## src/rtl/random_range_gen.sv

```systemverilog
// Bounded random number generator: a free-running Galois LFSR feeds a
// rejection-sampling draw that returns a value in the inclusive range [lo, hi].
module random_range_gen #(
   parameter int                LFSR_W = 16,
   parameter int                OUT_W  = 8,
   parameter logic [LFSR_W-1:0] SEED   = LFSR_W'(16'hACE1)
) (
   input  logic              clk,
   input  logic              rst,
   input  logic              seed_load,
   input  logic [LFSR_W-1:0] seed_in,
   input  logic              req,
   input  logic [OUT_W-1:0]  lo,
   input  logic [OUT_W-1:0]  hi,
   input  logic              ack,
   output logic [OUT_W-1:0]  y,
   output logic              y_valid,
   output logic              busy,
   output logic              err,
   output logic [LFSR_W-1:0] state_q
);

   localparam logic [31:0] MASK32 = (LFSR_W == 8)  ? 32'h0000_00B8 :
                                    (LFSR_W == 16) ? 32'h0000_B400 :
                                    (LFSR_W == 24) ? 32'h00E1_0000 :
                                                     32'h8020_0003;
   localparam logic [LFSR_W-1:0] MASK = MASK32[LFSR_W-1:0];

   // Handshake: y is offered while y_valid=1 and is consumed on the first
   // rising edge where ack=1; y/y_valid do not move until that edge.
   typedef enum logic [1:0] {IDLE, DRAW, HOLD} fsm_t;

   fsm_t              fsm_q, fsm_d;
   logic [LFSR_W-1:0] lfsr_d;
   logic [OUT_W-1:0]  lo_q, lo_d;
   logic [OUT_W:0]    span_q, span_d;
   logic [OUT_W-1:0]  rmask_q, rmask_d;
   logic [3:0]        attempt_q, attempt_d;
   logic [OUT_W-1:0]  y_d;
   logic              y_valid_d;
   logic              err_d;

   logic [OUT_W-1:0]  diff;
   logic [OUT_W-1:0]  fill;
   logic [OUT_W-1:0]  cand;
   logic [OUT_W-1:0]  cand_fold;
   logic              cand_ok;
   logic              take_req;
   logic              launch;
   logic              range_ok;

   // A zero seed would lock the LFSR, so it is replaced by SEED.
   always_comb begin
      lfsr_d = state_q >> 1;
      if (seed_load) begin
         lfsr_d = (seed_in == '0) ? SEED : seed_in;
      end else if (state_q[0]) begin
         lfsr_d = (state_q >> 1) ^ MASK;
      end
   end

   // fill has every bit at or below the top set bit of hi-lo, which is the
   // smallest 2^n-1 covering span-1.
   always_comb begin
      diff     = hi - lo;
      range_ok = (lo <= hi);
      fill     = '0;
      for (int i = 0; i < OUT_W; i++) begin
         fill[i] = |(diff >> i);
      end
   end

   always_comb begin
      cand      = state_q[OUT_W-1:0] & rmask_q;
      cand_ok   = ({1'b0, cand} < span_q);
      cand_fold = cand_ok ? cand : OUT_W'({1'b0, cand} - span_q);
   end

   // seed_load always beats a same-edge request.
   assign take_req = req && !seed_load;
   assign launch   = take_req && ((fsm_q == IDLE) || ((fsm_q == HOLD) && ack));

   always_comb begin
      fsm_d     = fsm_q;
      lo_d      = lo_q;
      span_d    = span_q;
      rmask_d   = rmask_q;
      attempt_d = attempt_q;
      y_d       = y;
      y_valid_d = y_valid;
      err_d     = 1'b0;

      case (fsm_q)
         IDLE: begin
            fsm_d = IDLE;
         end
         DRAW: begin
            if (seed_load) begin
               fsm_d     = IDLE;
               attempt_d = '0;
            end else if (cand_ok || (attempt_q == 4'd15)) begin
               y_d       = lo_q + cand_fold;
               y_valid_d = 1'b1;
               attempt_d = '0;
               fsm_d     = HOLD;
            end else begin
               attempt_d = attempt_q + 4'd1;
            end
         end
         HOLD: begin
            if (ack) begin
               y_valid_d = 1'b0;
               fsm_d     = IDLE;
            end
         end
         default: begin
            fsm_d = IDLE;
         end
      endcase

      if (launch) begin
         if (range_ok) begin
            fsm_d     = DRAW;
            lo_d      = lo;
            span_d    = {1'b0, diff} + {{OUT_W{1'b0}}, 1'b1};
            rmask_d   = fill;
            attempt_d = '0;
         end else begin
            err_d = 1'b1;
         end
      end
   end

   always_ff @(posedge clk or posedge rst) begin
      if (rst) begin
         fsm_q     <= IDLE;
         state_q   <= SEED;
         lo_q      <= '0;
         span_q    <= '0;
         rmask_q   <= '0;
         attempt_q <= '0;
         y         <= '0;
         y_valid   <= 1'b0;
         err       <= 1'b0;
      end else begin
         fsm_q     <= fsm_d;
         state_q   <= lfsr_d;
         lo_q      <= lo_d;
         span_q    <= span_d;
         rmask_q   <= rmask_d;
         attempt_q <= attempt_d;
         y         <= y_d;
         y_valid   <= y_valid_d;
         err       <= err_d;
      end
   end

   assign busy = (fsm_q == DRAW);

endmodule

```

## config.mk

```make
export PLATFORM = ihp-sg13g2
export DESIGN_NAME = random_range_gen
export DESIGN_NICKNAME = d
export VERILOG_FILES = /design/src/rtl/random_range_gen.sv
export SDC_FILE = /design/constraint.sdc
export NUM_CORES = 1
export LEC_CHECK = 0
export BUFFER_PORTS_ARGS = -buffer_cell sg13g2_buf_2
export CAP_MARGIN = 20
export CORE_ASPECT_RATIO = 2
export CORE_MARGIN = 20
export CORE_UTILIZATION = 53
export CTS_CLUSTER_DIAMETER = 120
export DETAILED_ROUTE_END_ITERATION = 6
export PLACE_DENSITY = 0.8
export REMOVE_ABC_BUFFERS = 1
export SYNTH_ARGS = -nofsm -noshare
export SYNTH_HDL_FRONTEND = slang
export SYNTH_SLANG_ARGS = --single-unit
export TNS_END_PERCENT = 20
```

## constraint.sdc

```tcl
create_clock -name clk -period 2.2 [get_ports clk]
set_clock_uncertainty 0.05 [all_clocks]
set_input_delay 0.11 -clock clk [delete_from_list [all_inputs] [get_ports clk]]
set_output_delay 0.11 -clock clk [all_outputs]
set_load 0.01 [all_outputs]
```

==> results of run 1 <==
[cell usage after synthesis]
cell type,number
nor2b_1,13
a221oi_1,11
buf_8,1
and3_1,6
nand3b_1,2
or4_2,1
or3_1,3
dfrbpq_1,57
buf_4,6
nand4_1,4
nand2b_2,1
nand2b_1,14
xor2_1,16
buf_16,1
nor3_1,17
a21o_1,10
a21oi_2,1
or4_1,4
nor4_1,10
nand2_1,42
xnor2_1,25
a22oi_1,4
a21oi_1,35
buf_2,5
mux2_1,21
mux2_2,1
inv_1,33
buf_1,8
nand3_1,14
and2_1,10
nor2_1,25
or2_1,7
nand2_2,3
nor3_2,1
o21ai_1,48
[placed cells by master (no fill, tap or decap), types with 5 or more instances in the layout]
cell             n
buf_16          16
nor2_1          25
and2_1          10
xnor2_1         25
mux2_1          21
nor4_1           9
a21o_1          10
nand2_1         40
inv_1           40
o21ai_1         48
buf_1          104
nor3_2           5
nor2b_1         13
a21oi_1         32
nand3_1         14
a221oi_1        11
nand2b_1        14
dfrbpq_1        53
xor2_1          16
buf_2           72
dlygate4sd3_1   20
nand2_2          5
and3_1           6
nor3_1          13
or2_1            7
[layout make-up]
| cell class | count | area share (%) |
|---|---|---|
| inverter | 33 | 1.92 |
| clock buffer | 17 | 8.01 |
| multi-input combinational | 349 | 40.1 |
| sequential | 57 | 29.9 |
| timing repair buffer | 201 | 19.6 |
| clock inverter | 7 | 0.407 |
[registers in the layout (all words and copies together), names as in the netlist]
| register | count |
|---|---|
| fsm_q | 2 |
| y_valid | 1 |
| y | 8 |
| span_q | 9 |
| lo_q | 8 |
| err | 1 |
| rmask_q | 8 |
| state_q | 16 |
| attempt_q | 4 |
[worst min-delay path, cell delays in order]
cell and delay, ps:
buf_2 100, nand2_1 50, o21ai_1 60
[logic make-up after synthesis]
group                  share of synthesized area [%]
buffers and inverters                           6.34
AND/OR/NAND/NOR                                 23.1
multiplexers                                    5.79
XOR/XNOR                                        8.60
flip-flops                                      40.3
AO/OA/AOI/OAI                                   15.9
[where the power goes]
part	switching (mW)	internal, mW
sequential	0.140	1.76
combinational	1.09	0.961
clock	0.402	1.09
[repair_timing]
action / CTS / global route
setup buffers: 28 / 20
endpoints found under the setup margin: 2 / 34
resized for setup: 12 / 10
hold buffers: 21 / 0
endpoints found under the hold margin: 22 / 0
pin swaps: 20 / 16
[worst max path at each step]
| stage | start | endpoint | slack (ps) | cells after the start |
|---|---|---|---|---|
| after floorplan | hi[0] | rmask_q[6] | -280 | 12 |
| after global placement | state_q[6] | y[7] | -10 | 13 |
| after detailed placement | state_q[6] | y[7] | -60 | 14 |
| after CTS | state_q[6] | y[7] | -2 | 13 |
| after global routing | state_q[0] | y[5] | -300 | 17 |
| final | state_q[1] | y[7] | -180 | 15 |
[routing by layer]
metal,up-vias,track usage [%],routed length [um]
Metal5,-,0,0
Metal4,0,1.90,2290
Metal1,2042,-,-
Metal3,292,10.8,5360
Metal2,1905,29.0,9540
[metrics by stage]
stage	TNS, ps	instances	setup slack (ps)	hold WS [ps]	util (%)
finish	-527	664	-181	20.5	73.1
floorplan	-6660	439	-275	139	-
CTS	-2.20	646	-2.20	6.34	71.7
global placement	-12.7	573	-12.7	213	60.9
global route	-1300	664	-303	11.9	73.1
detailed placement	-68.3	573	-59.7	213	60.9
==> impl_metrics.py, run 1 <==
metrics = {
    "status": {
        "status": "complete, but fails checks",
        "violations": "max-fanout violations, negative setup slack",
    },
    "sta": {
        "min_period_ps": 2380,
        "max_freq_mhz": 420,
        "worstMarginPinSlew_ps": 380,
        "slew_headroom_pct": 84.9,
        "grt_setup_unrepaired": "true",
        "period_share_pct": 108,
        "setup_viol": 4,
        "setup_slack_ps": -181,
        "drv_fanout": 1,
        "slew_violations": 0,
        "report.final.hold_viol_count": 0,
    },
    "placement": {
        "place.gp.congestion": 0.561,
        "place_area_sq_um": 7800,
        "dp_hpwl_um": 12300,
        "io_buffers": 63,
    },
    "global_routing": {
        "gr-total-overflow": 0,
        "grt_pass1_wl_um": 26500,
        "first_global_vias": 3844,
        "grt_usage_pct": 9.90,
        "antenna_found_initial": 0,
        "grt_max_degree": 17,
    },
    "finish": {
        "antenna_cells": 0,
        "final_area_sq_um": 9360,
        "nets": 696,
        "multi_input_area_sq_um": 3750,
        "area_growth_pct": 35.2,
        "drive_gt1_share_pct": 17.3,
        "final-seq-area_sq_um": 2800,
        "fill_cells": 558,
    },
    "clock_tree": {
        "clock_sinks": 57,
        "cts_tree": "done",
        "clk_latency_ps": 290,
        "clkTransAtPathRegs_ps": 30,
        "clk_path_buf_depth": 2,
        "root_buffer": "buf_8",
        "htreeDepth": 4,
        "numCtsBuffers": 17,
    },
    "synthesis": {
        "avgSynthCellArea_sq_um": 15.0,
        "synth_cell_type_count": 35,
        "ys_seq_area_share_pct": 40.3,
        "ys_ff_latch": 57,
        "synthCells": 460,
        "synth_top_area_share_pct": 40.3,
        "synth_area_leader_cell": "dfrbpq_1",
        "netlist_area_sq_um": 6920,
        "synth_area_leaders": "dfrbpq_1 (40%), o21ai_1 (6.3%), mux2_1 (5.5%), xnor2_1 (5.2%), a21oi_1 (4.6%)",
        "yosys_warnings": 1,
    },
    "min_path": {
        "holdCritPathClass": "input port to register",
        "hold_path_depth": 3,
        "hp-start": "seed_load",
        "min_to": "state_q[12]",
    },
    "floorplanning": {
        "start_util_pct": 54.1,
        "n_tap_cell": 0,
        "die_x_um": 121,
        "core_sq_um": 12800,
        "die_h_um": 202,
        "row_count": 42,
        "ios": 64,
        "dieArea_sq_um": 24400,
    },
    "setup_path": {
        "cp_slowest_cell": "a221oi_1",
        "cpMostUsedCell": "nand3_1",
        "startpoint_type": "register",
        "r2r-start": "state_q[1]",
        "cp.required_ps": 2320,
        "cp_top_family": "compound AO/OA/AOI/OAI gates",
        "path_class": "register to register",
        "cpPeakStageDelay_ps": 280,
        "crit_buf_inv": 3,
        "crit_arrival_ps": 2500,
        "r2r_end": "y[7]",
        "cp_max_fo": 5,
        "reg2reg_depth": 15,
        "rrSetupSlack_ps": -180,
        "path_cells": "nand3b_1, nand3_1, a221oi_1, buf_2, nor3_2, a221oi_1, buf_1, nand3_1, a221oi_1, buf_2, o21ai_1, nand3_1, nand3_1, a21o_1, or4_1",
        "critPathCaptureType": "register",
    },
    "flow_run": {
        "maxCapViolations": 0,
    },
    "drt": {
        "routed_wl_um": 17200,
        "dr.pass1.iters": 4,
        "initialDrtViolationCount": 336,
        "drcViolationCount": 0,
        "dr_total_vias": 4239,
        "post_drt_wl_per_cell_um": 25.9,
        "ant_nets": 0,
        "vias_per_cell": 6.38,
    },
    "power_and_ir_drop": {
        "p_leak_nw": 296,
        "finalPower_mw": 5.45,
        "max-vdd-ir-drop_mv": 20.3,
        "power_density_nw_per_um2": 582,
    },
}
Note: power is estimated with default switching activity, not from simulation.
==> run 2, diff against run 1 <==
- CORE_MARGIN: 20 -> 25
==> run 2 against run 1 <==
Register-to-register slack improved by 50 ps. Final area fell by 1.7%. Largest cell class unchanged. Global-route usage decreased by 1.5 points. Sequential share of layout area rose by 0.50 points. The run still ends with max-fanout violations, negative setup slack unresolved. Critical endpoint unchanged. Combinational power shrank 4%. Highest routed layer is now Metal5.
==> impl_metrics.py, run 2 (synthesized netlist as in run 1, its figures left out) <==
metrics = {
    "finish": {
        "layout_common_cells": "buf_1 (77), buf_2 (74), dfrbpq_1 (54)",
        "drive_gt1_share_pct": 18.1,
        "nets": 672,
        "antenna_cells": 0,
        "layout_commonest_cell": "buf_1",
        "largestRegisters": "state_q (16), span_q (9)",
        "regMostFlops": "state_q",
        "area_growth_pct": 32.8,
        "largest_reg_flops": 16,
        "final_cells": 640,
    },
    "setup_path": {
        "r2r-start": "span_q[5]",
        "cp.required_ps": 2320,
        "critPathCaptureType": "register",
        "crit_arrival_ps": 2450,
        "path_class": "register to register",
        "startpoint_type": "register",
        "cp_top_family": "simple AND/OR/NAND/NOR gates",
        "cp_slowest_cell": "or4_2",
        "crit_path_start": "span_q[5]",
        "cp_max_fo": 4,
        "path_cells": "buf_2, a22oi_1, nand2_2, or4_2, buf_8, a221oi_1, buf_1, buf_1, xor2_1, o21ai_1, nand3_1, nand3_1, a21o_1, or4_1",
        "cpPeakStageDelay_ps": 270,
        "crit_buf_inv": 4,
    },
    "placement": {
        "dp_hpwl_um": 12800,
        "dp.cells": 577,
        "io_buffers": 63,
        "pre_cts_ws_ps": -66.0,
        "place.gp.congestion": 0.515,
    },
    "min_path": {
        "holdCritPathClass": "input port to register",
        "hp-start": "lo[6]",
    },
    "floorplanning": {
        "n_tap_cell": 0,
        "row_count": 42,
        "core_sq_um": 12700,
        "dieArea_sq_um": 27700,
        "start_util_pct": 54.4,
        "die_x_um": 131,
        "ios": 64,
        "die_h_um": 212,
    },
    "clock_tree": {
        "clk_latency_ps": 290,
        "clock_sinks": 57,
        "clk_path_buf_depth": 2,
        "root_buffer": "buf_8",
        "numCtsBuffers": 17,
        "clkTransAtPathRegs_ps": 30,
        "htreeDepth": 4,
        "cts_tree": "done",
    },
    "status": {
        "status": "complete, but fails checks",
        "violations": "max-fanout violations, negative setup slack",
    },
    "sta": {
        "setup_slack_ps": -127,
        "report.final.hold_viol_count": 0,
        "setup_viol": 3,
        "slew_violations": 0,
        "slew_headroom_pct": 86.7,
        "drv_fanout": 1,
        "max_freq_mhz": 430,
        "worstMarginPinSlew_ps": 334,
        "period_share_pct": 106,
        "min_period_ps": 2330,
        "grt_setup_unrepaired": "true",
    },
    "global_routing": {
        "grt_pass1_wl_um": 25900,
        "grt_usage_pct": 8.41,
        "antenna_found_initial": 0,
        "gr-total-overflow": 0,
        "grt_max_degree": 17,
        "first_global_vias": 3884,
    },
    "drt": {
        "post_drt_wl_per_cell_um": 26.4,
        "vias_per_cell": 6.30,
        "dr_total_vias": 4030,
        "ant_nets": 0,
        "dr.pass1.iters": 5,
        "drcViolationCount": 0,
        "initialDrtViolationCount": 302,
        "routed_wl_um": 16900,
    },
    "power_and_ir_drop": {
        "power_density_nw_per_um2": 584,
        "p_leak_nw": 296,
        "max-vdd-ir-drop_mv": 4.46,
    },
    "flow_run": {
        "maxCapViolations": 0,
    },
}
[run 2: cell count changes in the layout (fill, tap and decap cells not counted), moves of 2 or more]
cell / before / now
nand2b_2: 1 / 3
nand2b_1: 14 / 12
dlygate4sd3_1: 20 / 22
buf_2: 72 / 74
a21oi_1: 32 / 35
buf_1: 104 / 77
a21oi_2: 4 / 1
[run 2: worst register-to-register path: cells and delay by family, from the launching register on]
family / cells / stage delay [ps]
and+or+nand+nor: 5 / 770
AOI/OAI and AO/OA: 4 / 650
DFF: 1 / 200
buffers and inverters: 4 / 390
xor gates and xnor gates: 1 / 150
[run 2: area by class of cell]
cell class                 instances  area, sq um
clock buffer                      17          749
timing repair buffer             177         1670
inverter                          33          180
sequential                        57         2800
multi-input combinational        349         3760
fill                             581         3530
clock inverter                     7         38.1
[run 2: timing repair]
| item | 4_1_cts | 5_1_grt |
|---|---|---|
| pin swaps | 11 | 18 |
| hold buffers | 22 | 0 |
| endpoints found under the hold margin | 23 | 0 |
| gates resized for setup | 8 | 12 |
| setup buffers | 9 | 8 |
| endpoints found under the setup margin | 2 | 4 |
[run 2: metrics by stage]
step	setup TNS (ps)	area (sq um)	power [mW]	hold WS, ps	util (%)
6_report	-227	9200	5.37	15.1	72.3
5_1_grt	-733	9200	5.65	5.51	72.3
4_1_cts	-31.1	9080	5.26	1.59	71.3
3_5_place_dp	-82.3	7820	3.64	220	61.5
3_3_place_gp	-25.0	7820	3.57	216	61.5
2_1_floorplan	-6660	6660	3.02	139	-
[run 2: final timing paths]
path	to	cells past startpoint	slack (ps)
setup / recovery	y[7]	14	-130
hold reg to reg	y_valid	2	250
setup reg to reg	y[7]	14	-130
hold / removal	lo_q[6]	2	20
min in group asynchronous	state_q[8]	2	30
max in group asynchronous	y[5]	4	1490
[run 2: where the power goes]
group | switching, mW | internal (mW)
Clock | 0.409 | 1.09
Combinational | 1.04 | 0.918
Sequential | 0.147 | 1.76
Total | 1.60 | 3.77
[run 2: layer usage]
metal   wire length, um  global-route usage, %
Metal2             9400                   23.9
Metal5                8                      0
Metal4             2110                   2.45
Metal3             5410                   9.37
==> run 3, diff against run 2 <==
- CORE_UTILIZATION: 53 -> 63
- PLACE_DENSITY: 0.8 -> 0.89
- clock period: 2.2 -> 2.7 ns (I/O delays scaled with it)
==> run 3 against run 2 <==
The run ends with max-fanout violations unresolved. Core utilization rose by 8.3 points. Maximum frequency fell by 10%. Flip-flop and latch count did not move. Highest routed layer unchanged.
==> impl_metrics.py, run 3 (synthesized netlist as in run 1, its figures left out) <==
metrics = {
    "power_and_ir_drop": {
        "sw_frac_of_total_pct": 30.5,
        "finalPower_mw": 4.16,
        "power_density_nw_per_um2": 490,
        "max-vdd-ir-drop_mv": 7.10,
        "p_int_mw": 2.89,
        "switching_power_mw": 1.27,
        "seq_power_share_pct": 37.9,
        "power_frac_comb_pct": 32.4,
        "power_frac_clock_pct": 29.7,
        "p_leak_nw": 203,
    },
    "setup_path": {
        "cp.required_ps": 2820,
        "cp_max_fo": 5,
        "crit_arrival_ps": 2710,
        "critPathCaptureType": "register",
        "path_cells": "nand3b_1, nand3_1, a221oi_1, buf_2, or4_2, a221oi_1, xnor2_1, a221oi_1, buf_2, nor4_1, nor3_2, o21ai_1, a221oi_1, or4_1",
        "crit_buf_inv": 2,
        "path_class": "register to register",
        "cp_top_family": "simple AND/OR/NAND/NOR gates",
        "cpMostUsedCell": "a221oi_1",
        "startpoint_type": "register",
        "cp_slowest_cell": "or4_2",
        "cpPeakStageDelay_ps": 270,
    },
    "global_routing": {
        "grt_usage_pct": 9.52,
        "grt_use_metal4_pct": 2.63,
        "grt_pass1_wl_um": 25600,
        "antenna_found_initial": 0,
        "gr-total-overflow": 0,
        "grt_util_metal3_pct": 10.5,
        "first_global_vias": 3677,
        "grt.busiest_layer": "Metal2",
        "use_metal2_pct": 27.5,
        "grt_max_degree": 17,
    },
    "sta": {
        "slew_headroom_pct": 86.7,
        "grt_setup_unrepaired": "false",
        "report.final.hold_viol_count": 0,
        "drv_fanout": 1,
        "max_freq_mhz": 386,
        "worstMarginPinSlew_ps": 334,
        "min_period_ps": 2590,
        "period_share_pct": 95.9,
        "setup_viol": 0,
        "final.setup.tns_ps": 0,
        "slew_violations": 0,
        "hold_ws_ps": 12.4,
    },
    "drt": {
        "metal2Wirelength_um": 9240,
        "wl_metal3_um": 5690,
        "vias_per_cell": 7.04,
        "dr_total_vias": 4013,
        "initialDrtViolationCount": 438,
        "post_drt_wl_per_cell_um": 30.9,
        "dr.pass1.iters": 5,
        "wl_metal4_um": 2640,
        "drcViolationCount": 0,
        "routed_wl_um": 17600,
        "ant_nets": 0,
    },
    "clock_tree": {
        "cts_tree": "done",
        "root_buffer": "buf_8",
        "clk_path_buf_depth": 2,
        "numCtsBuffers": 17,
        "clk_latency_ps": 290,
        "htreeDepth": 4,
        "clkTransAtPathRegs_ps": 30,
        "clock_sinks": 57,
    },
    "placement": {
        "place.gp.congestion": 0.527,
        "io_buffers": 63,
        "dp.cells": 527,
        "dp_hpwl_um": 12100,
    },
    "floorplanning": {
        "n_tap_cell": 0,
        "ios": 64,
        "die_x_um": 124,
        "start_util_pct": 65.6,
        "dieArea_sq_um": 24600,
        "core_sq_um": 10500,
        "row_count": 38,
        "die_h_um": 198,
    },
    "finish": {
        "utilization_pct": 80.5,
        "layout_common_cells": "buf_2 (68), dfrbpq_1 (57), o21ai_1 (48)",
        "regMostFlops": "state_q",
        "nets": 602,
        "fill_cells": 398,
        "layout_commonest_cell": "buf_2",
        "final_cells": 570,
        "drive_gt1_share_pct": 16.7,
        "largest_reg_flops": 16,
        "area_growth_pct": 22.8,
        "largestRegisters": "state_q (16), span_q (9)",
        "antenna_cells": 0,
    },
    "status": {
        "status": "complete, but fails checks",
        "violations": "max-fanout violations",
    },
    "min_path": {
        "holdCritPathClass": "input port to register",
    },
    "flow_run": {
        "maxCapViolations": 0,
    },
}
==> run 3: changes by cell type in the layout (fill, tap and decap cells not counted), sizes merged <==
| cell | previous run | this run |
|---|---|---|
| dlygate4sd3 | 22 | 14 |
| buf | 172 | 110 |
==> run 3: repair_timing <==
| item | in CTS | in global routing |
|---|---|---|
| resized for setup | 0 | 1 |
| endpoints found under the hold margin | 14 | 1 |
| setup endpoints to repair | 0 | 4 |
| setup buffers | 0 | 5 |
| hold buffers | 13 | 1 |
==> run 3: final timing paths <==
| path | slack (ps) | end | cells after the start | startpoint |
|---|---|---|---|---|
| min in group asynchronous | 160 | fsm_q[1] | 2 | rst |
| worst min register to register | 250 | y[6] | 2 | y[6] |
| worst min-delay path | 10 | state_q[12] | 3 | seed_in[12] |
| max in group asynchronous | 1900 | span_q[3] | 4 | rst |
| worst max register to register | 110 | y[7] | 14 | state_q[1] |
| worst max-delay path | 110 | y[7] | 14 | state_q[1] |
==> run 3: stage by stage <==
step	area (sq um)	setup WS, ps
after floorplan	6660	200
after global placement	7440	279
after detailed placement	7440	152
after CTS	8440	4.23
after global routing	8500	15.6
final	8500	109
==> run 3: layer usage <==
layer | part of all wire (%) | vias to the layer above
Metal1 | - | 1856
Metal2 | 53 | 1841
Metal3 | 32 | 310
Metal4 | 15 | 6
Metal5 | 0.074 | -
==> run 3: worst register-to-register path, delay by kind of cell (launching register included) <==
kind	cells	stage delay (ps)
AND/OR/NAND/NOR	6	1060
XOR/XNOR	1	220
flip-flops	1	250
AO/OA/AOI/OAI	5	640
buffers and inverters	2	250
==> run 3: area by class of cell <==
| cell class | count | area (sq um) | area share (%) |
|---|---|---|---|
| sequential | 57 | 2790 | 32.9 |
| inverter | 33 | 180 | 2.11 |
| timing repair buffer | 107 | 1040 | 12.3 |
| clock inverter | 7 | 38.1 | 0.448 |
| clock buffer | 17 | 749 | 8.82 |
| multi-input combinational | 349 | 3690 | 43.5 |
==> run 3: power groups by stage <==
stage                     clock [mW]  combinational [mW]  sequential, mW
after floorplan                    0               0.915            1.55
after global routing            1.28                1.46            1.60
after CTS                       1.23                1.29            1.57
after global placement             0                1.20            1.56
after detailed placement           0                1.24            1.57
final                           1.24                1.35            1.58
